### config.mk
export PLATFORM = asap7
export DESIGN_NAME = demux_collect_flat
export DESIGN_NICKNAME = d
export VERILOG_FILES = /design/src/rtl/demux_collect_if.sv /design/src/rtl/demux_collect.sv /design/src/flat_wrapper.sv
export SDC_FILE = /design/constraint.sdc
export NUM_CORES = 1
export LEC_CHECK = 0
export BUFFER_PORTS_ARGS = -buffer_cell BUFx2_ASAP7_75t_R
export CAP_MARGIN = 20
export CORE_UTILIZATION = 35
export CORNER = TC
export CTS_BUF_LIST = BUFx16f_ASAP7_75t_R
export CTS_CLUSTER_DIAMETER = 10
export DETAILED_ROUTE_END_ITERATION = 10
export GPL_TIMING_DRIVEN = 0
export PLACE_DENSITY_LB_ADDON = 0.3
export SETUP_SLACK_MARGIN = 30.0
export SLEW_MARGIN = 20
export SYNTH_ARGS = -nofsm -noshare
export SYNTH_HDL_FRONTEND = slang
export SYNTH_SLANG_ARGS = --single-unit
### constraint.sdc
# times in ps, capacitances in fF
create_clock -name clk -period 488 [get_ports clk]
set_input_delay 24.4 -clock clk [delete_from_list [all_inputs] [get_ports clk]]
set_output_delay 24.4 -clock clk [all_outputs]
set_load 2 [all_outputs]
### src/rtl/demux_collect_if.sv
// Handshake bundle for demux_collect.
//   in_valid/in_ready/in_data   : serial sample stream into the collector
//   out_valid/out_ready/out_vec : completed DIM-entry vectors out of the collector
// modport slave  : collector side
// modport master : producer/consumer side
interface demux_collect_if #(
  parameter int unsigned WIDTH = 16,
  parameter int unsigned DIM   = 8
);
  logic                    in_valid;
  logic                    in_ready;
  logic signed [WIDTH-1:0] in_data;
  logic                    out_valid;
  logic                    out_ready;
  logic signed [WIDTH-1:0] out_vec [DIM];

  modport slave (
    input  in_valid, in_data, out_ready,
    output in_ready, out_valid, out_vec
  );

  modport master (
    output in_valid, in_data, out_ready,
    input  in_ready, out_valid, out_vec
  );
endinterface

### src/rtl/demux_collect.sv
// Serial-to-parallel collector with ping-pong banks.
// Each accepted signed sample is steered into slot wr_idx of the bank being
// written; a completed bank is presented as one parallel vector on out_vec.
// Ports:
//   clk      : rising-edge clock
//   rst      : synchronous active-high reset
//   clr      : synchronous clear, same effect as rst
//   bus      : demux_collect_if.slave (serial input, vector output)
//   wr_idx   : slot the next accepted sample fills
//   full_cnt : completed banks awaiting read (0..2)
module demux_collect #(
  parameter int unsigned WIDTH     = 16,
  parameter int unsigned DIM       = 8,
  parameter int unsigned SEL_WIDTH = $clog2(DIM)
) (
  input  logic                 clk,
  input  logic                 rst,
  input  logic                 clr,
  demux_collect_if.slave       bus,
  output logic [SEL_WIDTH-1:0] wr_idx,
  output logic [1:0]           full_cnt
);

  localparam int unsigned NBANK = 2;

  logic signed [WIDTH-1:0] bank_q [NBANK][DIM];
  logic                    wr_bank_q, wr_bank_d;
  logic                    rd_bank_q, rd_bank_d;
  logic [SEL_WIDTH-1:0]    wr_idx_q, wr_idx_d;
  logic [NBANK-1:0]        full_q, full_d;

  logic in_ready_c;
  logic out_valid_c;
  logic accept;
  logic consume;
  logic last_slot;

  // Handshake decode; ready/valid depend on registered flags only.
  assign in_ready_c  = ~full_q[wr_bank_q];
  assign out_valid_c = full_q[rd_bank_q];
  assign accept      = bus.in_valid & in_ready_c;
  assign consume     = out_valid_c & bus.out_ready;
  assign last_slot   = (wr_idx_q == SEL_WIDTH'(DIM - 1));

  // Next-state for pointers and full flags.
  // accept needs full[wr_bank]=0 and consume needs full[rd_bank]=1, so the
  // two never target the same bank in one cycle.
  always_comb begin
    wr_bank_d = wr_bank_q;
    rd_bank_d = rd_bank_q;
    wr_idx_d  = wr_idx_q;
    full_d    = full_q;
    if (accept) begin
      if (last_slot) begin
        wr_idx_d          = '0;
        full_d[wr_bank_q] = 1'b1;
        wr_bank_d         = ~wr_bank_q;
      end else begin
        wr_idx_d = wr_idx_q + SEL_WIDTH'(1);
      end
    end
    if (consume) begin
      full_d[rd_bank_q] = 1'b0;
      rd_bank_d         = ~rd_bank_q;
    end
  end

  // State and bank storage; clr behaves exactly like rst.
  always_ff @(posedge clk) begin
    if (rst || clr) begin
      wr_bank_q <= 1'b0;
      rd_bank_q <= 1'b0;
      wr_idx_q  <= '0;
      full_q    <= '0;
      for (int b = 0; b < NBANK; b++) begin
        for (int k = 0; k < DIM; k++) begin
          bank_q[b][k] <= '0;
        end
      end
    end else begin
      wr_bank_q <= wr_bank_d;
      rd_bank_q <= rd_bank_d;
      wr_idx_q  <= wr_idx_d;
      full_q    <= full_d;
      if (accept) begin
        bank_q[wr_bank_q][wr_idx_q] <= bus.in_data;
      end
    end
  end

  // Vector output comes straight from the read bank's registers.
  for (genvar k = 0; k < DIM; k++) begin : g_out
    assign bus.out_vec[k] = bank_q[rd_bank_q][k];
  end

  assign bus.in_ready  = in_ready_c;
  assign bus.out_valid = out_valid_c;
  assign wr_idx        = wr_idx_q;
  assign full_cnt      = 2'(full_q[0]) + 2'(full_q[1]);

endmodule
### src/flat_wrapper.sv
// flat-port wrapper written by rule: the top's interface ports become plain ports
module demux_collect_flat 
#(
  parameter int unsigned WIDTH     = 16,
  parameter int unsigned DIM       = 8,
  parameter int unsigned SEL_WIDTH = $clog2(DIM)
)
  (clk, rst, clr, wr_idx, full_cnt, bus_in_valid, bus_in_data, bus_out_ready, bus_in_ready, bus_out_valid, bus_out_vec);
  demux_collect_if #(.WIDTH(WIDTH), .DIM(DIM)) bus_i ();
  input  logic clk;
  input  logic rst;
  input  logic clr;
  output logic [SEL_WIDTH-1:0] wr_idx;
  output logic [1:0] full_cnt;
  input wire logic [$bits(bus_i.in_valid)-1:0] bus_in_valid;
  input wire logic [$bits(bus_i.in_data)-1:0] bus_in_data;
  input wire logic [$bits(bus_i.out_ready)-1:0] bus_out_ready;
  output wire logic [$bits(bus_i.in_ready)-1:0] bus_in_ready;
  output wire logic [$bits(bus_i.out_valid)-1:0] bus_out_valid;
  output wire logic [$bits(bus_i.out_vec)-1:0] bus_out_vec;
  assign bus_i.in_valid = bus_in_valid;
  assign bus_i.in_data = bus_in_data;
  assign bus_i.out_ready = bus_out_ready;
  assign bus_in_ready = bus_i.in_ready;
  assign bus_out_valid = bus_i.out_valid;
  assign bus_out_vec = {>>{bus_i.out_vec}};
  demux_collect #(.WIDTH(WIDTH), .DIM(DIM), .SEL_WIDTH(SEL_WIDTH)) u_core (.clk(clk), .rst(rst), .clr(clr), .bus(bus_i), .wr_idx(wr_idx), .full_cnt(full_cnt));
endmodule
# Word-level counts from Yosys, hierarchy flattened
# Memories as Yosys holds them, arrays and structs flattened. A register that Yosys moved wholly into a read port is not among the register bits.
# Index checks and enable logic that the tools add are counted.
# word_totals
reg_bits	7
mem_bits_rw	256
in_bits	21
word_cells	53
memories	1
# op_classes
n_addsub	2
magnitude_cmp	6
n_eq_ne	1
mux	24
n_bitwise	9
n_reduce_logical	6
# memory_table
name	words	word_bits	read_ports	rd_clocked_by_memory_dff	write_ports	line	source
u_core.bank_q	2	128	1	1	2	demux_collect.sv:26	logic signed [WIDTH-1:0] bank_q [NBANK][DIM];
# op_table
op	n
$mux 128	3
$reduce_or 128->1	1
$demux 16 s3	1
$mux 16	1
$mux 1	13
$mux 2	3
$ge 4x4->1 const B	1
$lt 1x2->1 const B	2
$lt 4x1->1 const B	1
$not 3->4	1
$add 3x1->3 const B	1
$eq 3x3->1 const B	1
$logic_and 1x1->1	3
$mux 3	1
$not 1->1	3
$add 1x1->2	1
$and 1x1->1	2
$and 2x2->2	1
$demux 1 s1	2
$ge 1x1->1 const B	2
$not 2->2	1
$or 2x2->2	1
$reduce_and 2->1	1
$logic_or 1x1->1	1

# Longest topological paths before layout
# Gate-level depths: netlist (run 1).
# depth
depth_word	9
mapped_depth	9

# Least setup slack after synthesis (run 1)
# Ideal clock, no wire load.
# synth_path
path_type	flip-flop to flip-flop
start	reg u_core.wr_bank_q
end	mem u_core.bank_q[0][30] (netlist name)
setup_time_ps	19.8
arrival_ps	253.4
path_slack_ps	214.7
path_stages_with_launch	10
path_buffers	3
path_cell_list	DFFHQNx1 > BUFx6f > AND2x4 > AOI21x1 > INVx2 > AND4x1 > BUFx3 > BUFx2 > AND3x1 > AO21x1
# synth_rtl
item	line	source
start: declaration	demux_collect.sv:27	logic wr_bank_q, wr_bank_d;
start signal: assignment	demux_collect.sv:81	wr_bank_q <= wr_bank_d;
end: declaration	demux_collect.sv:26	

==> flow_metrics.tcl, run 1 <==
set metrics [dict create \
    cts_tree "built" \
    syn_inst 1411 \
    remaining_drc_errors 0 \
    grt_max_degree 24 \
    period_share_pct 68.67 \
    ys_seq_area_share_pct 43.46 \
    vias_per_cell 7.629 \
    slowest_delay_ps 51 \
    setup_viol 0 \
    cts_root_buf "BUFx16f" \
    syn_area_per_cell_um2 0.1255 \
    finalPower_uw 1209 \
    ys_types 32 \
    cp_common_cell "BUFx2" \
    clkLatencyLatePin_ps 71 \
    tns_ps 0 \
    holdWs_ps 2.253 \
    cts_sinks 264 \
    hp-class "in2reg" \
    n_antenna_cell 0 \
    rsz0062_at_grt "false" \
    tightest_slew_ps 85.55 \
    critical_path_class "reg2out" \
    globalplace.congestion 0.6003 \
    cts-resized-gates 0 \
    startpoint_type "flop" \
    power.leakage_uw 0.2092 \
    ys_warn_count 1 \
    dr_total_vias 13500 \
    path_buf_inv 4 \
    routed_wl_mm 5.075 \
    die_x_um 24.50 \
    peakVddDrop_uv 2624 \
    worstPathArrival_ps 311 \
    start_util_pct 35.18 \
    grt_pass1_wl_mm 7.237 \
    synthesis.area_um2 177.1 \
    skew_ps 7.488 \
    cts_setup_buffers 0 \
    dieArea_um2 600.0 \
    final_cell_mix "DFFHQNx1 (264), BUFx2 (256), INVx1 (198)" \
    cts-buffers-inserted 16 \
    crit_family "buffers and inverters" \
    die_y_um 24.50 \
    drv_cap 0 \
    nNetsFinal 1617 \
    io_buffers 153 \
    drive_above_1_share_pct 29.43 \
    syn_nets 1432 \
    grt_pass1_vias 12000 \
    ant_nets 0 \
    finalHoldViolCount 0 \
    htreeDepth 1 \
    grt.total_usage_pct 9.969 \
    synth-seq-cells 264 \
    pin_count 156 \
    drt_iter0_markers 276 \
    drt_pass1_iterations 4 \
    hpwl_mm 3.810 \
    crit_slowest_cell "BUFx2" \
    power.density_nw_per_um2 6027 \
    finalMaxSlewViolations 0 \
    row_count 83 \
    setup_ws_ps 152.9 \
    max_freq_ghz 2.984 \
    cp-end-kind "output port" \
    slew_headroom_pct 73.27 \
    path_max_fanout 10 \
    core_um2 503.4 \
    dp_slack_ps 185.9 \
    clk_pin_slew_ps 17 \
    finalCriticalPeriod_ps 335.1 \
    grt_remaining_overflow 0 \
    layout_commonest_cell "DFFHQNx1" \
    post_drt_wl_per_cell_um 2.867 \
    nFillCells 2565 \
    clk_path_buf_depth 3 \
    area_growth_syn_to_layout_pct 13.29 \
    status "complete, no violations" \
    cp_cell_sequence "BUFx2, BUFx2, BUFx2, NAND2x1, OA21x2, BUFx2" \
    cp.required_ps 464 \
]
-- area by class of cell --
cell class / count / area [um2] / area share (%)
tap: 166 / 4.841 / 2.412
clock inverter: 7 / 0.4374 / 0.2180
timing repair buffer: 167 / 12.17 / 6.067
sequential: 264 / 76.98 / 38.36
multi-input combinational: 832 / 82.25 / 40.99
inverter: 201 / 8.865 / 4.418
buffer: 114 / 9.025 / 4.498
clock buffer: 19 / 6.094 / 3.037
-- final timing paths --
kind                                    from  depth (start not counted)  slack [ps]                                 end
max                                     flop                          6         153                     bus_out_vec[76]
min                           bus_in_data[9]                          2           2  u_core.bank_q[0][57]$_SDFFCE_PN0P_
max reg2reg    u_core.wr_idx[1]$_SDFFE_PP0P_                          6         176      u_core.bank_q[1][69]$_DFFE_PP_
min reg2reg  u_core.bank_q[1][106]$_DFFE_PP_                          2          63     u_core.bank_q[1][106]$_DFFE_PP_
-- per-stage QoR --
stage	area, um2	util [%]	instances
after global routing	200.7	39.86	1770
after CTS	200.7	39.86	1770
after global placement	193.1	38.36	1730
after floorplan	177.1	-	1411
after detailed placement	193.1	38.36	1730
final	200.7	39.86	1770
-- sequential cells by signal, indices dropped and copies added, names as in the netlist, named ones only --
signal and flops:
u_core.full_q 2, u_core.bank_q 256, u_core.wr_bank_q 1, u_core.rd_bank_q 1
u_core.wr_idx 3
-- cells in the mapped netlist, drive strengths merged --
cell	count	area share, %
DFFHQN	264	43
OR2	1	0.049
OR5	1	0.074
NOR3	32	2.9
BUF	114	5.1
XOR2	1	0.091
AO21	117	5.9
AND5	2	0.23
NOR2	20	0.99
AND4	4	0.23
OR3	121	6.0
INV	201	5.0
NAND2	141	7.0
OA21	129	7.4
OR4	1	0.058
OA211	2	0.13
AND2	15	0.84
OAI21	83	5.5
AO32	60	4.0
XNOR2	1	0.091
NAND3	1	0.091
AOI21	4	0.26
AND3	96	4.7
-- what timing repair did --
| action | 4_1_cts | 5_1_grt |
|---|---|---|
| endpoints found under the setup margin | 0 | 0 |
| hold buffers | 14 | 0 |
| endpoints found under the hold margin | 49 | 0 |
-- cell families after synthesis --
logic type / Yosys count / synth area share, %
simple gates: 435 / 23.15
compound gates: 395 / 23.11
buf+inv: 315 / 10.10
flops: 264 / 43.46
xor+xnor: 2 / 0.1811
-- layer usage --
layer  wire length, um  vias up  global-route usage, %
M1                   -     5080                      -
M2                2080     7465                  24.72
M3                2352      819                  19.57
M4                 490      137                  2.444
M5                 150        2                  1.874
M6                   1        0                      0
M7                   0        -                      0
-- power breakdown --
group | internal (uW) | leakage [uW] | switching (uW)
clock network | 272 | 0.0101 | 232
logic | 17.5 | 0.141 | 40.7
registers | 645 | 0.0578 | 1.95
total | 935 | 0.209 | 275
Note: power is estimated with default switching activity, not from simulation.
==> run 2, diff against run 1 <==
ABC_AREA = 1   (was not set)
clock period = 320 ps   (was 488 ps; I/O delays follow)
==> run 2 against run 1 <==
Count of clock-buffer cells in the layout grew 1. Die area shrank 2.9%. Critical path depth grew 4. Sequential share of layout area shrank 2.5 points. Worst setup slack lost 140 ps. Cell count shrank 4.1%. Utilization grew 4.6 points. Flip-flop and latch count is the same. Sequential power grew 55%. Non-clock buffer count grew 65. Critical path type is now reg2reg. Largest power group unchanged.
==> flow_metrics.tcl, run 2 <==
set metrics [dict create \
    status "complete, no violations" \
    max_freq_ghz 3.300 \
    area_growth_syn_to_layout_pct 25.01 \
    yosysTopAreaCell "DFFHQNx1" \
    remaining_drc_errors 0 \
    core_um2 483.0 \
    nNetsFinal 1547 \
    ant_nets 0 \
    die_x_um 24.14 \
    synth-seq-cells 264 \
    syn_inst 1245 \
    dr_total_vias 12430 \
    htreeDepth 1 \
    grt.total_usage_pct 9.673 \
    cp-end-kind "flop" \
    cts_tree "built" \
    ys_warn_count 1 \
    vias_per_cell 7.319 \
    power.density_nw_per_um2 9185 \
    clk_pin_slew_ps 18 \
    final_cell_mix "DFFHQNx1 (263), NAND2x1 (168), BUFx2 (168)" \
    clk_path_buf_depth 3 \
    post_drt_wl_per_cell_um 2.859 \
    worstPathArrival_ps 359 \
    synth_top_area_share_pct 44.86 \
    globalplace.congestion 0.5767 \
    top_register "u_core.bank_q" \
    finalCriticalPeriod_ps 303.0 \
    synth.most_common_cell "DFFHQNx1" \
    peakVddDrop_uv 4164 \
    ys_seq_area_share_pct 44.86 \
    syn_nets 1266 \
    synthTopCellsByArea "DFFHQNx1 (45%), OAI22x1 (11%), NAND2x1 (9.2%), OAI21x1 (7.7%), AO21x1 (4.4%)" \
    rr_worst_depth 10 \
    routed_wl_mm 4.854 \
    path_max_fanout 8 \
    grt_pass1_wl_mm 6.850 \
    final_util_pct 44.42 \
    yosys_most_used_dff "DFFHQNx1" \
    drt_iter0_markers 246 \
    row_count 81 \
    post-place-cells 1562 \
    largest_reg_flops 256 \
    nFillCells 2349 \
    power.leakage_uw 0.2342 \
    crit_start "u_core.wr_bank_q$_SDFFE_PP0P_" \
    start_util_pct 35.53 \
    n_antenna_cell 0 \
    critical_path_class "reg2reg" \
    ys_types 28 \
    finalHoldViolCount 0 \
    cts_sinks 264 \
    timing.rr.start "u_core.wr_bank_q$_SDFFE_PP0P_" \
    cp.required_ps 376 \
    grt_max_degree 26 \
    reg2reg_to "u_core.bank_q[1][108]$_DFFE_PP_" \
    hp-class "in2reg" \
    dieArea_um2 582.9 \
    pin_count 156 \
    synthesis.area_um2 171.6 \
    skew_ps 8.019 \
    cts-buffers-inserted 16 \
    slew_headroom_pct 44.34 \
    drv_cap 0 \
    setup_viol 0 \
    hold_depth 5 \
    hpwl_mm 3.296 \
    period_share_pct 94.68 \
    drt_pass1_iterations 4 \
    drive_above_1_share_pct 33.98 \
    critPathCapture "u_core.bank_q[1][108]$_DFFE_PP_" \
    layoutNonFillerInstCount 1698 \
    grt_remaining_overflow 0 \
    die_y_um 24.14 \
    syn_area_per_cell_um2 0.1378 \
    tightest_slew_ps 178.1 \
    regToRegSetupSlack_ps 17 \
    startpoint_type "flop" \
    grt_pass1_vias 10960 \
    io_buffers 155 \
    clkLatencyLatePin_ps 73 \
    layout_commonest_cell "DFFHQNx1" \
    synth-async-reset-ratio_pct 0 \
    finalMaxSlewViolations 0 \
    rsz0062_at_grt "true" \
    ys_top_cells_by_count "DFFHQNx1 (264), NAND2x1 (181), INVx1 (166)" \
    cts_root_buf "BUFx16f" \
]
## run 2: cell types whose count changed in the layout (fill, tap and decap cells not counted), moves of 61 or more
cell / change
BUFx2: -88
OA21x2: -64
OR3x1: -121
AND3x1: -83
NOR2x1: +61
BUFx3: +61
OAI22x1: +128
## run 2: power breakdown
group | internal [uW] | switching (uW) | leakage (uW)
Combinational | 58.1 | 100 | 0.165
Sequential | 995 | 7.80 | 0.0581
Clock | 441 | 369 | 0.0109
Total | 1490 | 477 | 0.234
## run 2: final cells by class
type	count	area [um2]	area share, %
Tap cell	162	4.724	2.202
Clock inverter	8	0.8602	0.4010
Clock buffer	20	6.415	2.990
Buffer	83	12.96	6.041
Inverter	170	8.092	3.772
Sequential cell	264	77.00	35.89
Timing Repair Buffer	263	22.85	10.65
Multi-Input combinational cell	728	81.65	38.06
## run 2: metrics by stage
step | hold slack, ps | cell area (um2) | setup WS (ps) | setup TNS (ps) | power (uW)
final | 5.041 | 214.5 | 17.01 | 0 | 1971
after global routing | 3.922 | 214.5 | 11.68 | 0 | 2007
after CTS | 1.697 | 206.6 | 22.62 | 0 | 1964
after detailed placement | 52.16 | 187.6 | -25.18 | -843.6 | 1159
after global placement | 51.58 | 187.6 | -21.78 | -648.5 | 1159
after floorplan | 30.14 | 171.6 | 26.22 | 0 | 1127
## run 2: critical path, cell delays in order, from the launching register on
cell and delay (ps):
DFFHQNx1 61, BUFx3 25, INVx3 9, NAND2x2 12
AOI21x1 20, BUFx6f 27, BUFx12f 18, AOI21x1 39
BUFx3 33, BUFx6f 17, OA21x2 20
## run 2: worst min-delay path by stage
| stage | startpoint | to |
|---|---|---|
| 6_report | bus_out_ready | u_core.full_q[0]$_SDFF_PP0_ |
| 5_1_grt | bus_in_data[5] | u_core.bank_q[0][5]$_SDFFCE_PN0P_ |
| 4_1_cts | bus_in_data[5] | u_core.bank_q[0][5]$_SDFFCE_PN0P_ |
| 3_5_place_dp | u_core.bank_q[0][11]$_SDFFCE_PN0P_ | u_core.bank_q[0][11]$_SDFFCE_PN0P_ |
| 3_3_place_gp | u_core.bank_q[0][0]$_SDFFCE_PN0P_ | u_core.bank_q[0][0]$_SDFFCE_PN0P_ |
| 2_1_floorplan | bus_out_ready | flop |
## run 2: cells by family after synthesis
group | count (synthesis) | synth area share [%]
simple gates | 317 | 17.41
flops | 264 | 44.86
buf+inv | 253 | 9.107
compound gates | 410 | 28.54
xor+xnor | 1 | 0.09345
## run 2: repair_timing
item	CTS	global route
resized for setup	179	89
setup endpoints to repair	386	325
hold buffers	8	0
pin swaps	15	15
cloned	11	11
setup buffers	39	39
endpoints found under the hold margin	14	0
## run 2: routing by layer
layer  routed length (um)  share of wire (%)  track usage, %  vias to the layer above
M7                      0                  0               0                        -
M6                      0                  0               0                        0
M5                    165                3.4           2.266                        0
M4                    398                8.2           2.302                      160
M3                   2334                 48           19.44                      697
M2                   1956                 40           23.15                     6941
M1                      -                  -               -                     4630
